<file path="config.mk">
export PLATFORM = ihp-sg13g2
export DESIGN_NAME = emergency_response
export DESIGN_NICKNAME = d
export VERILOG_FILES = /design/src/rtl/emergency_response_pkg.sv /design/src/rtl/emergency_response_persistence_filter.sv /design/src/rtl/emergency_response.sv
export SDC_FILE = /design/constraint.sdc
export NUM_CORES = 1
export LEC_CHECK = 0
export ABC_AREA = 0
export BUFFER_PORTS_ARGS = -buffer_cell sg13g2_buf_4
export CELL_PAD_IN_SITES_DETAIL_PLACEMENT = 1
export CELL_PAD_IN_SITES_GLOBAL_PLACEMENT = 1
export CORE_AREA = 18 18 106 109
export CTS_CLUSTER_SIZE = 5
export DETAILED_ROUTE_END_ITERATION = 7
export DIE_AREA = 0 0 124 127
export PLACE_DENSITY_LB_ADDON = 0.1
export SKIP_LAST_GASP = 1
export SLEW_MARGIN = 10
export SYNTH_ARGS = -nofsm -noshare
export SYNTH_HDL_FRONTEND = slang
export SYNTH_SLANG_ARGS = --single-unit
export TNS_END_PERCENT = 1
</file>
<file path="constraint.sdc">
create_clock -name clk_i -period 1.86 [get_ports clk_i]
set_input_delay 0.372 -clock clk_i [delete_from_list [all_inputs] [get_ports clk_i]]
set_output_delay 0.372 -clock clk_i [all_outputs]
set_load 0.01 [all_outputs]
</file>
<file path="src/rtl/emergency_response_pkg.sv">
// Shared constants for the emergency response controller: state encodings,
// state width and default timing parameters.
package emergency_response_pkg;

  localparam int ER_STATE_W               = 3;
  localparam int ER_DEBOUNCE_CYCLES_DEF   = 16;
  localparam int ER_BLINK_HALF_PERIOD_DEF = 8;
  localparam int ER_HOLD_CYCLES_DEF       = 1024;

  typedef enum logic [ER_STATE_W-1:0] {
    ER_IDLE  = 3'd0,
    ER_WARN  = 3'd1,
    ER_ALERT = 3'd2,
    ER_ACKED = 3'd3,
    ER_HOLD  = 3'd4
  } er_state_e;

  // ACKED and HOLD present the latched cause rather than a live alarm.
  function automatic logic er_is_latched(input er_state_e s);
    return (s == ER_ACKED) || (s == ER_HOLD);
  endfunction

endpackage

</file>
<file path="src/rtl/emergency_response_persistence_filter.sv">
// persistence_filter: output follows the input only after it has held the
// opposite value for CYCLES consecutive clock edges.
module persistence_filter #(
  parameter int CYCLES = 16
) (
  input  logic clk_i,
  input  logic rst_i,
  input  logic d_i,
  output logic q_o
);

  localparam int             CW   = $clog2(CYCLES + 1);
  localparam logic [CW-1:0]  LAST = CW'(CYCLES - 1);

  logic [CW-1:0] r_cnt;
  logic          r_q;

  always_ff @(posedge clk_i or posedge rst_i) begin
    if (rst_i) begin
      r_cnt <= '0;
      r_q   <= 1'b0;
    end else if (d_i == r_q) begin
      r_cnt <= '0;
    end else if (r_cnt == LAST) begin
      r_q   <= d_i;
      r_cnt <= '0;
    end else begin
      r_cnt <= r_cnt + 1'b1;
    end
  end

  assign q_o = r_q;

endmodule

</file>
<file path="src/rtl/emergency_response.sv">
// emergency_response: debounces water warning / gas alert, latches the event in an
// acknowledge-driven FSM. Define EMERGENCY_AUTO_SHUTOFF_EN to drive the shut-off valves.
module emergency_response
  import emergency_response_pkg::*;
#(
  parameter int DEBOUNCE_CYCLES   = ER_DEBOUNCE_CYCLES_DEF,
  parameter int BLINK_HALF_PERIOD = ER_BLINK_HALF_PERIOD_DEF,
  parameter int HOLD_CYCLES       = ER_HOLD_CYCLES_DEF
) (
  input  logic                  clk_i,
  input  logic                  rst_i,
  input  logic                  warning_i,
  input  logic                  alert_i,
  input  logic                  ack_i,
  output logic                  buzzer_o,
  output logic                  warning_led_o,
  output logic                  alert_led_o,
  output logic                  water_valve_close_o,
  output logic                  gas_valve_close_o,
  output logic [ER_STATE_W-1:0] state_o,
  output logic [7:0]            event_count_o
);

  localparam int            BW         = $clog2(BLINK_HALF_PERIOD + 1);
  localparam logic [BW-1:0] BLINK_LAST = BW'(BLINK_HALF_PERIOD - 1);
  localparam int            HW         = $clog2(HOLD_CYCLES + 1);
  localparam logic [HW-1:0] HOLD_LAST  = HW'(HOLD_CYCLES - 1);

  logic      w_warning_f;
  logic      w_alert_f;
  er_state_e r_state;
  er_state_e w_next;
  logic      w_enter;
  logic      w_latched;

  logic [BW-1:0] r_blink_cnt;
  logic          r_blink;
  logic [HW-1:0] r_hold_cnt;
  logic          r_cause_alert;
  logic [7:0]    r_event_count;

  persistence_filter #(.CYCLES(DEBOUNCE_CYCLES)) u_warning_filter (
    .clk_i (clk_i),
    .rst_i (rst_i),
    .d_i   (warning_i),
    .q_o   (w_warning_f)
  );

  persistence_filter #(.CYCLES(DEBOUNCE_CYCLES)) u_alert_filter (
    .clk_i (clk_i),
    .rst_i (rst_i),
    .d_i   (alert_i),
    .q_o   (w_alert_f)
  );

  // Precedence in every state: alert_f, then ack, then warning_f, then timers.
  always_comb begin
    w_next = r_state;
    unique case (r_state)
      ER_IDLE: begin
        if (w_alert_f)        w_next = ER_ALERT;
        else if (w_warning_f) w_next = ER_WARN;
      end
      ER_WARN: begin
        if (w_alert_f)  w_next = ER_ALERT;
        else if (ack_i) w_next = ER_ACKED;
      end
      ER_ALERT: begin
        if (ack_i) w_next = ER_ACKED;
      end
      ER_ACKED: begin
        if (w_alert_f && !r_cause_alert)    w_next = ER_ALERT;
        else if (!w_alert_f && !w_warning_f) w_next = ER_HOLD;
      end
      ER_HOLD: begin
        if (w_alert_f)                    w_next = ER_ALERT;
        else if (w_warning_f)             w_next = ER_WARN;
        else if (r_hold_cnt == HOLD_LAST) w_next = ER_IDLE;
      end
      default: w_next = ER_IDLE;
    endcase
  end

  assign w_enter = (w_next != r_state);

  always_ff @(posedge clk_i or posedge rst_i) begin
    if (rst_i) begin
      r_state       <= ER_IDLE;
      r_blink_cnt   <= '0;
      r_blink       <= 1'b0;
      r_hold_cnt    <= '0;
      r_cause_alert <= 1'b0;
      r_event_count <= 8'd0;
    end else begin
      r_state <= w_next;

      if (w_enter && (w_next == ER_WARN)) begin
        r_blink     <= 1'b1;
        r_blink_cnt <= '0;
      end else if (r_state == ER_WARN) begin
        if (r_blink_cnt == BLINK_LAST) begin
          r_blink     <= ~r_blink;
          r_blink_cnt <= '0;
        end else begin
          r_blink_cnt <= r_blink_cnt + 1'b1;
        end
      end

      if (w_enter && (w_next == ER_HOLD))
        r_hold_cnt <= '0;
      else if (r_state == ER_HOLD)
        r_hold_cnt <= r_hold_cnt + 1'b1;

      if (w_enter && (w_next == ER_ALERT))
        r_cause_alert <= 1'b1;
      else if (w_enter && (w_next == ER_IDLE))
        r_cause_alert <= 1'b0;

      if (w_enter && ((w_next == ER_WARN) || (w_next == ER_ALERT)) &&
          (r_event_count != 8'hFF))
        r_event_count <= r_event_count + 8'd1;
    end
  end

  assign w_latched     = er_is_latched(r_state);
  assign state_o       = r_state;
  assign event_count_o = r_event_count;
  assign buzzer_o      = (r_state == ER_WARN) ? r_blink : (r_state == ER_ALERT);
  assign warning_led_o = (r_state == ER_WARN)  || (w_latched && !r_cause_alert);
  assign alert_led_o   = (r_state == ER_ALERT) || (w_latched && r_cause_alert);

`ifdef EMERGENCY_AUTO_SHUTOFF_EN
  // Water valve latches on any warning entry and survives escalation to ALERT.
  logic r_water_latch;

  always_ff @(posedge clk_i or posedge rst_i) begin
    if (rst_i)
      r_water_latch <= 1'b0;
    else if (w_enter && (w_next == ER_WARN))
      r_water_latch <= 1'b1;
    else if (w_enter && (w_next == ER_IDLE))
      r_water_latch <= 1'b0;
  end

  assign water_valve_close_o = r_water_latch;
  assign gas_valve_close_o   = (r_state == ER_ALERT) || (w_latched && r_cause_alert);
`else
  assign water_valve_close_o = 1'b0;
  assign gas_valve_close_o   = 1'b0;
`endif

endmodule

</file>
==> results of run 1 <==
## metal layers
layer / GRT usage / routed length, um
Metal5: 0 / 0
Metal4: 0 / 105
Metal2: 0.1637 / 3544
Metal3: 0.07783 / 2372
## final timing paths
path / start / end / slack, ns / cells past startpoint
min in group asynchronous: rst_i / r_hold_cnt[0]$_DFFE_PP0P_ / 0.49 / 2
max in group asynchronous: rst_i / u_alert_filter.r_cnt[1]$_DFF_PP0_ / 0.93 / 4
max: state_o[1]$_DFF_PP0_ / warning_led_o / 0.25 / 7
max reg2reg: state_o[1]$_DFF_PP0_ / event_count_o[6]$_DFFE_PP0P_ / 0.41 / 7
min: r_blink_cnt[3]$_DFFE_PP0P_ / r_blink_cnt[3]$_DFFE_PP0P_ / 0.27 / 2
min reg2reg: r_blink_cnt[3]$_DFFE_PP0P_ / r_blink_cnt[3]$_DFFE_PP0P_ / 0.27 / 2
## through the flow
| step | std cells | cell area [um2] | hold WS [ns] | worst slack (ns) |
|---|---|---|---|---|
| 6_report | 241 | 4066 | 0.2739 | 0.2472 |
| 5_1_grt | 241 | 4066 | 0.2918 | 0.1127 |
| 4_1_cts | 241 | 4066 | 0.2779 | 0.2309 |
| 3_5_place_dp | 232 | 3935 | 0.2667 | 0.4356 |
| 3_3_place_gp | 232 | 3935 | 0.2571 | 0.4925 |
| 2_1_floorplan | 209 | 3707 | 0.2498 | 0.5837 |
## layout make-up
cell class,instances,area (um2),share of cell area
inverter,8,43.55,0.01071
timing repair buffer,30,352.0,0.08657
clock buffer,9,130.6,0.03213
multi-input combinational,152,1566,0.3851
tie,2,14.52,0.003570
sequential,40,1960,0.4819
## Yosys cell counts, types with 4 or more instances
cell type | instances | area share
sg13g2_dfrbpq_1 | 40 | 0.53
sg13g2_nor2_1 | 32 | 0.063
sg13g2_nand3_1 | 14 | 0.034
sg13g2_xnor2_1 | 13 | 0.051
sg13g2_xor2_1 | 13 | 0.051
sg13g2_nand2_1 | 12 | 0.024
sg13g2_and2_1 | 10 | 0.025
sg13g2_inv_1 | 8 | 0.012
sg13g2_nand4_1 | 8 | 0.024
sg13g2_nor2b_1 | 8 | 0.020
sg13g2_a21oi_1 | 7 | 0.017
sg13g2_mux2_1 | 6 | 0.029
sg13g2_o21ai_1 | 6 | 0.015
sg13g2_and3_1 | 4 | 0.014
sg13g2_nand2b_1 | 4 | 0.0098
## cell families after synthesis
group | Yosys count | share of synthesized area
flip-flops | 40 | 0.5297
buffers and inverters | 15 | 0.04512
other | 1 | 0.001962
XOR/XNOR | 26 | 0.1020
AO/OA/AOI/OAI | 19 | 0.05147
multiplexers | 7 | 0.03482
AND/OR/NAND/NOR | 100 | 0.2349
## state kept, by name, summed over array words and instances, names as in the netlist
| signal | flops |
|---|---|
| r_cause_alert | 1 |
| u_warning_filter.q_o | 1 |
| r_hold_cnt | 11 |
| r_blink_cnt | 4 |
| event_count_o | 8 |
| u_alert_filter.q_o | 1 |
| u_warning_filter.r_cnt | 5 |
| r_blink | 1 |
| state_o | 3 |
| u_alert_filter.r_cnt | 5 |
## worst max-delay path: cells and delay by family (launching register included)
kind / cells / cell delay [ns]
AO/OA/AOI/OAI: 1 / 0.10
buffers and inverters: 4 / 0.37
flip-flops: 1 / 0.24
AND/OR/NAND/NOR: 2 / 0.31
## power by group through the flow
stage	combinational [mW]	sequential (mW)	clock, mW
2_1_floorplan	0.519	1.51	0
3_3_place_gp	0.753	1.52	0
3_5_place_dp	0.766	1.54	0
4_1_cts	0.773	1.52	0.376
5_1_grt	0.848	1.54	0.406
6_report	0.761	1.52	0.363
==> results summary, run 1 <==
The number of placement rows is 23. In this run the count of I/O pins placed on the die edge is 21. The average cell area after synthesis came out at 17.79 um2. Of the synthesized area, sequential elements account for 0.5297. The summed instance area of the synthesized netlist came out at 3700 um2. The number of antenna violations at the first check in global routing came to 0. The TritonCTS clock tree is built. The global routing usage summed across all routing layers came out at 0.05729.

The overall die width came out at between 100 and 150 um. Leaving out fill and tap cells, the most frequent cell in the layout is sg13g2_dfrbpq_1. The final cell utilization of the core is 0.5354. The deepest clock path buffer count is 2. In this run the power density over the cells is approximately 650 nW/um2. The root buffer cell is sg13g2_buf_4. The number of buffers inserted to repair setup after CTS came out at 0. Static timing analysis puts the maximum clock frequency at 0.6200 GHz.

The top fanout value on the critical path came out at 8. The post-synthesis sequential element count came out at 40. The final wirelength is between 6000 and 7000 um. The max-slew violation count came out at 0. The number of unique standard cell types used by synthesis came out at 30.

In this run the remaining antenna-violating nets after routing total 0. The die is 127 um tall. The combinational group share of total power is 0.288.

The master of the slowest instance on the critical path is sg13g2_dfrbpq_1. The largest net degree at the start of global routing is 9. The area of the core region came out at 7595 um2. The switching fraction of total power came out at 0.2589.

At the pin with the least slew margin, the transition time is roughly 0.23 ns. In the routed design, unresolved DRC markers number 0. The number of clock buffers inserted by TritonCTS is 9. The via count came out at between 1k and 1.5k. The post-cts sizing count is 0. The number of max-cap violations came out at 0. The fraction of final layout cells sized beyond drive strength 1 is 0.1286. The setup path with the least slack is of type reg2out. The signal on the critical path passes through buf_2, buf_1, nor2b_1, and2_1, a22oi_1, inv_1, buf_4.

The count of port buffers added during placement is 18. For this configuration, the core starts out at a cell density of 0.4871. The count of inserted antenna diode cells is 0. The remaining max-slew budget at the tightest pin is 0.9080.

The final-report setup violation count came out at 0. The wire length of the first global-routing pass came out at 10,160 um. The required time at the worst-slack endpoint is 1.49 ns. The final-stage net count came out at approximately 250. The insertion delay to the later sink of the worst-skew pair is approximately 0.23 ns. For this design the static power due to leakage is 215.9 nW.

In the layout the commonest cells are 40 x sg13g2_dfrbpq_1, 32 x sg13g2_nor2_1, 27 x sg13g2_buf_4, 14 x sg13g2_nand3_1. The number of buffers added to fix hold violations after cts is 0. The worst setup path is launched from a flop.

Across the VDD grid, the largest voltage drop is between 7 and 8 mV. Dividing the final minimum period by the clock period gives 0.8671. The per-cell via count in the routed design came out at around 6.

The tightest min-delay check is of the reg2reg type. The die area came out at 15,750 um2. The detailed-router iteration count before antenna repair is 4. The congestion estimate from routability-driven global placement came to 0.4750.

The power share of the clock group came out at 0.137. The number of fill cells in the layout came out at around 500. The HPWL after detailed placement came out at between 4000 and 5000 um.

After detailed routing, the average wire length per cell comes to around 25 um. The number of max-fanout violations in the final report came out at 0. The largest clock skew in the final design is 0.005018 ns. The run finished with clean final reports. The power consumption came out at 2.645 mW. The number of warning messages in the yosys log is 1.

The total congestion overflow after global routing came out at 0. The number of tap instances came out at 0. The largest single stage delay on the critical path is ~0.24 ns.

For this design, the sink count on the clock tree is 40. After clock tree synthesis, the clock-pin slew on the worst setup and hold paths is 0.04 ns. The analysis attributes to net switching a power of roughly 0.68 mW. The final critical delay including setup and external delays is 1.613 ns. The total negative slack for setup checks came out at 0 ns. The number of global-route vias before repair is 1,613.

The prevailing post-synth register cell is sg13g2_dfrbpq_1. The clock tree synthesis step divided the H-tree into 3 levels. The number of hold violations in the final report is 0. The area growth from synthesis to final layout is 9.907%.

The data arrival at the endpoint of the critical path is 1.24 ns. After the first detailed-routing iteration, the DRC count stood at 92. The internal power summed over all cells came out at just under 2 mW. Setup repair after global routing left no endpoint under its margin.

The kind of end point of the critical path is a primary output. The sequential share of power came out at 0.575. The cell count after synthesis came out at roughly 210.
(Power assumes the default switching activity.)
==> inputs of run 2 (changes only) <==
==> constraint.sdc (replaced) <==
create_clock -name clk_i -period 1.86 [get_ports clk_i]
set_input_delay 0.093 -clock clk_i [delete_from_list [all_inputs] [get_ports clk_i]]
set_output_delay 0.093 -clock clk_i [all_outputs]
set_load 0.01 [all_outputs]
==> results summary, run 2 (synthesized netlist as in run 1, its figures left out) <==
The flow ran to the end, and the final reports show no timing, DRC or antenna violations. The number of antenna violations at the first check in global routing is 0 (unchanged). The via count came out at 1,526 (+3.6%).

The Metal3 layer wire length in the routed design is 2577 um (+8.6%). The number of buffers inserted to repair setup after CTS came out at 0 (unchanged). The CTS sink count came to 40 (unchanged). The total power divided by cell area came to 650.3 nW/um2 (about the same).

The final wirelength is 6222 um (+3.3%). The fraction of final layout cells sized beyond drive strength 1 is 0.1193 (-0.009289). The initial core utilization is 0.4871 (unchanged). The post-route cell area is 4077 um2 (+0.27%). The deepest clock path buffer count came out at 2 (unchanged). The global routing usage summed across all routing layers is 0.06059 (+0.003298).

The setup slack on the worst flop-to-flop path came to 0.40 ns (about the same). The routed length per instance came out at 25.60 um (+2.5%). The final-stage net count was 250 (+0.81%). The root buffer cell chosen for the clock tree is sg13g2_buf_4. The start of the worst register-to-register path is state_o[0]$_DFF_PP0_. The clock slew at the register clock pins of the worst setup and hold paths is 0.04 ns (about the same). The placed cell area is 3946 um2 (+0.28%). The total DRC errors in the routed layout was 0 (unchanged). The HPWL after detailed placement was 4770 um (+0.43%).

Leaving out fill and tap cells, the most frequent cells in the layout are 40 x sg13g2_dfrbpq_1, 32 x sg13g2_nor2_1, 27 x sg13g2_buf_4, 14 x sg13g2_nand3_1, 14 x sg13g2_buf_1. The count of routing violations after the opening detailed-route iteration is 109 (+18%). The max-slew violation count came out at 0 (unchanged).

The overall die width is 124 um (unchanged). The Metal2 routed wirelength after detailed routing came to 3522 um (-0.62%). Setup repair after global routing left no endpoint under its margin. STA classifies the critical path endpoint as a flop. The data arrival at the endpoint of the critical path came to 1.57 ns (+0.33 ns).

The deepest level of the CTS H-tree is 3 (unchanged). The count of boundary I/O pins is 21 (unchanged). The TritonCTS clock tree is built. The slew at the pin closest to its max-slew limit was 0.2564 ns (+0.02565 ns). The remaining max-slew budget at the tightest pin is 0.8977 (-0.01023). The total length of routed Metal4 wires came out at 123 um (+17%).

The worst hold margin is 0.06614 ns (-0.2077 ns). The library cell used most frequently in the layout, excluding fill and tap cells, is sg13g2_dfrbpq_1. The global placer's final weighted congestion came out at 0.4892 (+3.0%).

The worst reg2reg path depth came out at 7 (unchanged). The number of placement rows was 23 (unchanged). The final-report setup violation count came out at 0 (unchanged). The insertion delay to the later sink of the worst-skew pair is 0.22 ns (about the same). On the critical path, the stage with the largest delay is an instance of sg13g2_dfrbpq_1. The die area is 15,750 um2 (unchanged). The fraction of the cycle the final worst path needs is 0.7872 (-0.07989). The endpoint identified for the worst register-to-register timing path is event_count_o[3]$_DFFE_PP0P_. The largest clock skew in the final design came to 0.003124 ns (-0.001894 ns). More flip-flops sit in one register than any other, and that register is r_hold_cnt. The remaining number of nets flagged by the antenna check after routing is 0 (unchanged). The maximum cell stage delay along the critical path was 0.23 ns (about the same). The wire length of the first global-routing pass was 10,600 um (+4.3%). The post-cts sizing count came out at 0 (unchanged).

The number of hold violations in the final report came out at 0 (unchanged). The leakage power figure is 214.4 nW (-0.70%). The number of tap instances came out at 0 (unchanged). The final critical delay including setup and external delays came out at 1.464 ns (-0.1486 ns). The number of max-cap violations is 0 (unchanged). The number of clock buffers inserted by TritonCTS is 9 (unchanged). The vertical extent of the die came to 127 um (unchanged). The critical path is of the reg2reg type. The number of max-fanout violations in the final report is 0 (unchanged).

Following the worst setup path forward leads to its endpoint at event_count_o[3]$_DFFE_PP0P_. The top fanout value on the critical path came out at 8 (unchanged). The maximum vdd ir drop was 4.043 mV (-43%). The largest net degree at the start of global routing came out at 9 (unchanged). The area of the core region came out at 7595 um2 (unchanged). The highest clock rate is 0.6830 GHz (+10%). The total congestion overflow after global routing is 0 (unchanged). The flip-flop count of the largest register, all copies and words added came out at 11 (unchanged). The count of port buffers added during placement came out at 18 (unchanged).

The tightest min-delay check is of the in2reg type. Compared with the post-synthesis result, the final layout area differs by 10.20%. The required time at the worst-slack endpoint is 1.97 ns (+0.48 ns). The number of global-route vias before repair is 1,657 (+2.7%). The number of buffers added to fix hold violations after cts is 0 (unchanged).

The signal on the critical path passes through buf_1, nor2b_1, o21ai_1, and3_1, mux2_2, nand4_1, mux2_1. The per-cell via count in the routed design is 6.280 (+2.7%). The count of inserted antenna diode cells was 0 (unchanged). The total negative slack for setup checks came out at 0 ns (unchanged). STA classifies the critical path startpoint as a flop. The detailed-router iteration count before antenna repair was 4 (unchanged).

The critical path starts at state_o[0]$_DFF_PP0_.
## run 2: how the worst min path moves through the flow
stage | end | from | slack, ns | depth (start not counted)
detailed placement | r_blink_cnt[3]$_DFFE_PP0P_ | r_blink_cnt[3]$_DFFE_PP0P_ | 0.26 | 2
CTS | u_warning_filter.q_o$_DFFE_PP0P_ | warning_i | 0.05 | 2
floorplan | u_warning_filter.q_o$_DFFE_PP0P_ | warning_i | 0.22 | 1
global placement | r_blink_cnt[3]$_DFFE_PP0P_ | r_blink_cnt[3]$_DFFE_PP0P_ | 0.26 | 2
global route | u_warning_filter.q_o$_DFFE_PP0P_ | warning_i | 0.04 | 2
finish | u_warning_filter.q_o$_DFFE_PP0P_ | warning_i | 0.07 | 2
## run 2: cell type report
| class | count | area (um2) |
|---|---|---|
| tie | 2 | 14.52 |
| multi-input combinational | 152 | 1566 |
| inverter | 8 | 43.55 |
| clock buffer | 9 | 130.6 |
| fill | 504 | 3518 |
| sequential | 40 | 1960 |
| timing repair buffer | 32 | 362.9 |
## run 2: worst max-delay path: cells and delay by family (launching register included)
| family | cells | cell delay, ns |
|---|---|---|
| simple gates | 3 | 0.50 |
| mux | 2 | 0.37 |
| flops | 1 | 0.23 |
| buf+inv | 1 | 0.15 |
| compound gates | 1 | 0.10 |
## run 2: per-layer routing
layer,share of wire,vias up,track usage
Metal1,-,798,-
Metal2,0.57,713,0.1677
Metal3,0.41,15,0.08631
Metal4,0.020,0,0
Metal5,0,-,0
## run 2: per-stage QoR
stage	power [mW]	instances	utilization	worst slack (ns)
3_5_place_dp	2.303	234	0.5196	0.4266
4_1_cts	2.677	243	0.5368	0.4110
3_3_place_gp	2.276	234	0.5196	0.4941
5_1_grt	2.814	243	0.5368	0.2848
2_1_floorplan	2.033	209	-	0.6023
6_report	2.651	243	0.5368	0.3958
## run 2: power breakdown
group          internal (mW)  switching (mW)
Clock                  0.177           0.184
Combinational          0.386           0.385
Sequential              1.40           0.124
Total                   1.96           0.692
==> inputs of run 3 (changes only) <==
Settings changed: CORE_AREA 18 18 106 109 to 18 18 108 111, DIE_AREA 0 0 124 127 to 0 0 126 129.
Clock period 1.86 ns to 1.4 ns, I/O delays scaled along.
==> results summary, run 3 (synthesized netlist as in run 1, its figures left out) <==
The flow ran to the end, and the final reports show no timing, DRC or antenna violations. The overall die width came out at 126 um (+1.6%). The post-placement setup slack is 0.04777 ns (-0.3789 ns).

The count of inserted antenna diode cells is 0 (unchanged). The global routing usage summed across all routing layers is 0.05868 (-0.001912). The number of placement rows is 24 (+4.3%).

The power dissipated by switching net loads is 0.9464 mW (+37%). The footprint of the multi-input gates is 1566 um2 (unchanged). The setup slack on the worst flop-to-flop path came to 0.09 ns (-0.31 ns).

The count of routing violations after the opening detailed-route iteration came out at 87 (-20%). The number of max-fanout violations in the final report is 0 (unchanged). The placed cell area is 3964 um2 (+0.46%). The total negative slack for setup checks is 0 ns (unchanged). The number of tap instances was 0 (unchanged).

The sequential share of power came to 0.565 (-0.008). The total congestion overflow after global routing is 0 (unchanged). The number of buffers added to fix hold violations after cts is 0 (unchanged).

The TritonCTS clock tree is built. The number of fill cells in the layout was 553 (+9.7%). The top fanout value on the critical path is 8 (unchanged).

The Metal3 track demand over resource in global routing came to 0.07304 (-0.01327). The internal power summed over all cells came out at 2.634 mW (+35%). The switching fraction of total power came out at 0.2643 (+0.003086). The total power divided by cell area is 870.2 nW/um2 (+34%). The final worst slack came out at 0.08904 ns (-0.3068 ns). The remaining max-slew budget at the tightest pin is 0.8988 (+0.001056). The final wirelength is 6309 um (+1.4%).

Ranked by flip-flop count, first place goes to r_hold_cnt. The critical path is of the reg2reg type. The largest clock skew in the final design is 0.004759 ns (+0.001635 ns).

The worst hold margin is 0.04338 ns (-0.02275 ns). The startpoint class of the critical path is a flop. The number of max-cap violations came out at 0 (unchanged).

The global placer's final weighted congestion is 0.4563 (-6.7%). The combinational group share of total power came to 0.301 (+0.010). The most common cell after layout, fill and taps aside is sg13g2_dfrbpq_1. The max-slew violation count is 0 (unchanged).

The largest net degree at the start of global routing came out at 9 (unchanged). The HPWL after detailed placement is 4962 um (+4.0%). The CTS sink count came out at 40 (unchanged). The detailed-router iteration count before antenna repair is 4 (unchanged).

The power consumption is 3.581 mW (+35%). The wire length of the first global-routing pass came out at 10,140 um (-4.3%). The slew at the pin closest to its max-slew limit is 0.2537 ns (-0.002649 ns). The maximum cell stage delay along the critical path is 0.21 ns (-0.02 ns). The power share of the clock group is 0.133 (-0.003). The final-report setup violation count came to 0 (unchanged).

The class of the worst hold path is in2reg. The clock slew at the register clock pins of the worst setup and hold paths came out at 0.04 ns (about the same). The number of antenna violations at the first check in global routing came out at 0 (unchanged). The Metal2 global-route usage came to 0.1770 (+0.009324). The deepest level of the CTS H-tree came out at 3 (unchanged).

The area of the core region is 8143 um2 (+7.2%). The number of hold violations in the final report came out at 0 (unchanged). The fraction of the cycle the final worst path needs is 0.9364 (+0.1492). The count of port buffers added during placement is 18 (unchanged). The insertion delay to the later sink of the worst-skew pair came to 0.22 ns (about the same). The highest clock rate is 0.7628 GHz (+12%). The vertical extent of the die is 129 um (+1.6%). The total DRC errors in the routed layout was 0 (unchanged). The busiest layer in global routing is Metal2. The post-route cell area is 4115 um2 (+0.93%). The number of global-route vias before repair was 1,560 (-5.9%). The final-stage net count was 254 (+1.6%).

Among all stages on the critical path, the largest delay is contributed by sg13g2_dfrbpq_2. The critical path goes through buf_1, nor2b_1, and2_1, and2_1, nand4_1, xor2_1, nor2_1. The number of clock buffers inserted by TritonCTS is 9 (unchanged).

The per-cell via count in the routed design came out at 6.069 (-3.4%). The root buffer cell chosen for the clock tree is sg13g2_buf_4. Leaving out fill and tap cells, the most frequent cells in the layout are 39 x sg13g2_dfrbpq_1, 32 x sg13g2_nor2_1, 27 x sg13g2_buf_4, 14 x sg13g2_nand3_1, 14 x sg13g2_buf_1.

The leakage power figure came out at 246.0 nW (+15%). The via count was 1,499 (-1.8%). The initial core utilization is 0.4543 (-0.03278). The fraction of final layout cells sized beyond drive strength 1 came to 0.1377 (+0.01831). The routed length per instance is 25.54 um (-0.24%). The remaining number of nets flagged by the antenna check after routing is 0 (unchanged).

The maximum vdd ir drop came to 5.022 mV (+24%). The required time at the worst-slack endpoint was 1.51 ns (-0.46 ns). Relative to the synthesized area, the layout overhead comes to 11.23%. The sequential cell area is 1961 um2 (about the same). The flip-flop count of the largest register, all copies and words added came out at 11 (unchanged). The count of non-filler cells in the finished layout came out at 247 (+1.6%). The die area is 16,250 um2 (+3.2%). The worst setup path is captured at a flop.

The cell total after placement is 236 (+0.85%). Setup repair after global routing could not meet its margin everywhere. The deepest clock path buffer count was 2 (unchanged). The count of boundary I/O pins came out at 21 (unchanged). The Metal4 layer usage reported by global route is 0 (unchanged). The final critical delay including setup and external delays was 1.311 ns (-0.1532 ns). The final cell utilization of the core is 0.5053 (-0.03144). Counting stages on the worst path, the most repeated cell is sg13g2_and2_1. The data arrival at the endpoint of the critical path came out at 1.42 ns (-0.15 ns).
==> run 3: changes by cell type in the layout (fill, tap and decap cells not counted), sizes merged <==
cell,delta
buf,+4
==> run 3: power by group through the flow <==
stage / Combinational (mW) / Sequential [mW] / Clock (mW)
final: 1.08 / 2.02 / 0.477
after global placement: 1.02 / 2.02 / 0
after CTS: 1.07 / 2.02 / 0.501
after floorplan: 0.689 / 2.01 / 0
after global routing: 1.20 / 2.05 / 0.537
after detailed placement: 1.06 / 2.04 / 0
==> run 3: final timing paths <==
| kind | startpoint | depth (start not counted) | endpoint |
|---|---|---|---|
| setup / recovery | state_o[1]$_DFF_PP0_ | 7 | r_hold_cnt[10]$_DFFE_PP0P_ |
| hold / removal | alert_i | 2 | u_alert_filter.q_o$_DFFE_PP0P_ |
| setup reg to reg | state_o[1]$_DFF_PP0_ | 7 | r_hold_cnt[10]$_DFFE_PP0P_ |
| hold reg to reg | r_blink_cnt[3]$_DFFE_PP0P_ | 2 | r_blink_cnt[3]$_DFFE_PP0P_ |
| max in group asynchronous | rst_i | 4 | r_hold_cnt[3]$_DFFE_PP0P_ |
| min in group asynchronous | rst_i | 2 | event_count_o[5]$_DFFE_PP0P_ |
==> run 3: worst max-delay path, delay by kind of cell (launching register included) <==
kind / cells / cell delay [ns]
DFF: 1 / 0.21
and+or+nand+nor: 5 / 0.72
xor gates and xnor gates: 1 / 0.12
buffers and inverters: 1 / 0.14
==> run 3: timing repair <==
item,4_1_cts,5_1_grt
setup endpoints to repair,0,9
setup buffers,0,2
resized for setup,0,2
==> run 3: routing by layer <==
| metal | wire, um | part of all wire |
|---|---|---|
| Metal2 | 3951 | 0.63 |
| Metal4 | 71 | 0.011 |
| Metal3 | 2286 | 0.36 |
| Metal5 | 0 | 0 |
==> run 3: final cells by class <==
type	count	share of cell area
multi-input combinational	152	0.3805
timing repair buffer	36	0.09700
clock buffer	9	0.03175
tie	2	0.003527
sequential	40	0.4766
inverter	8	0.01058
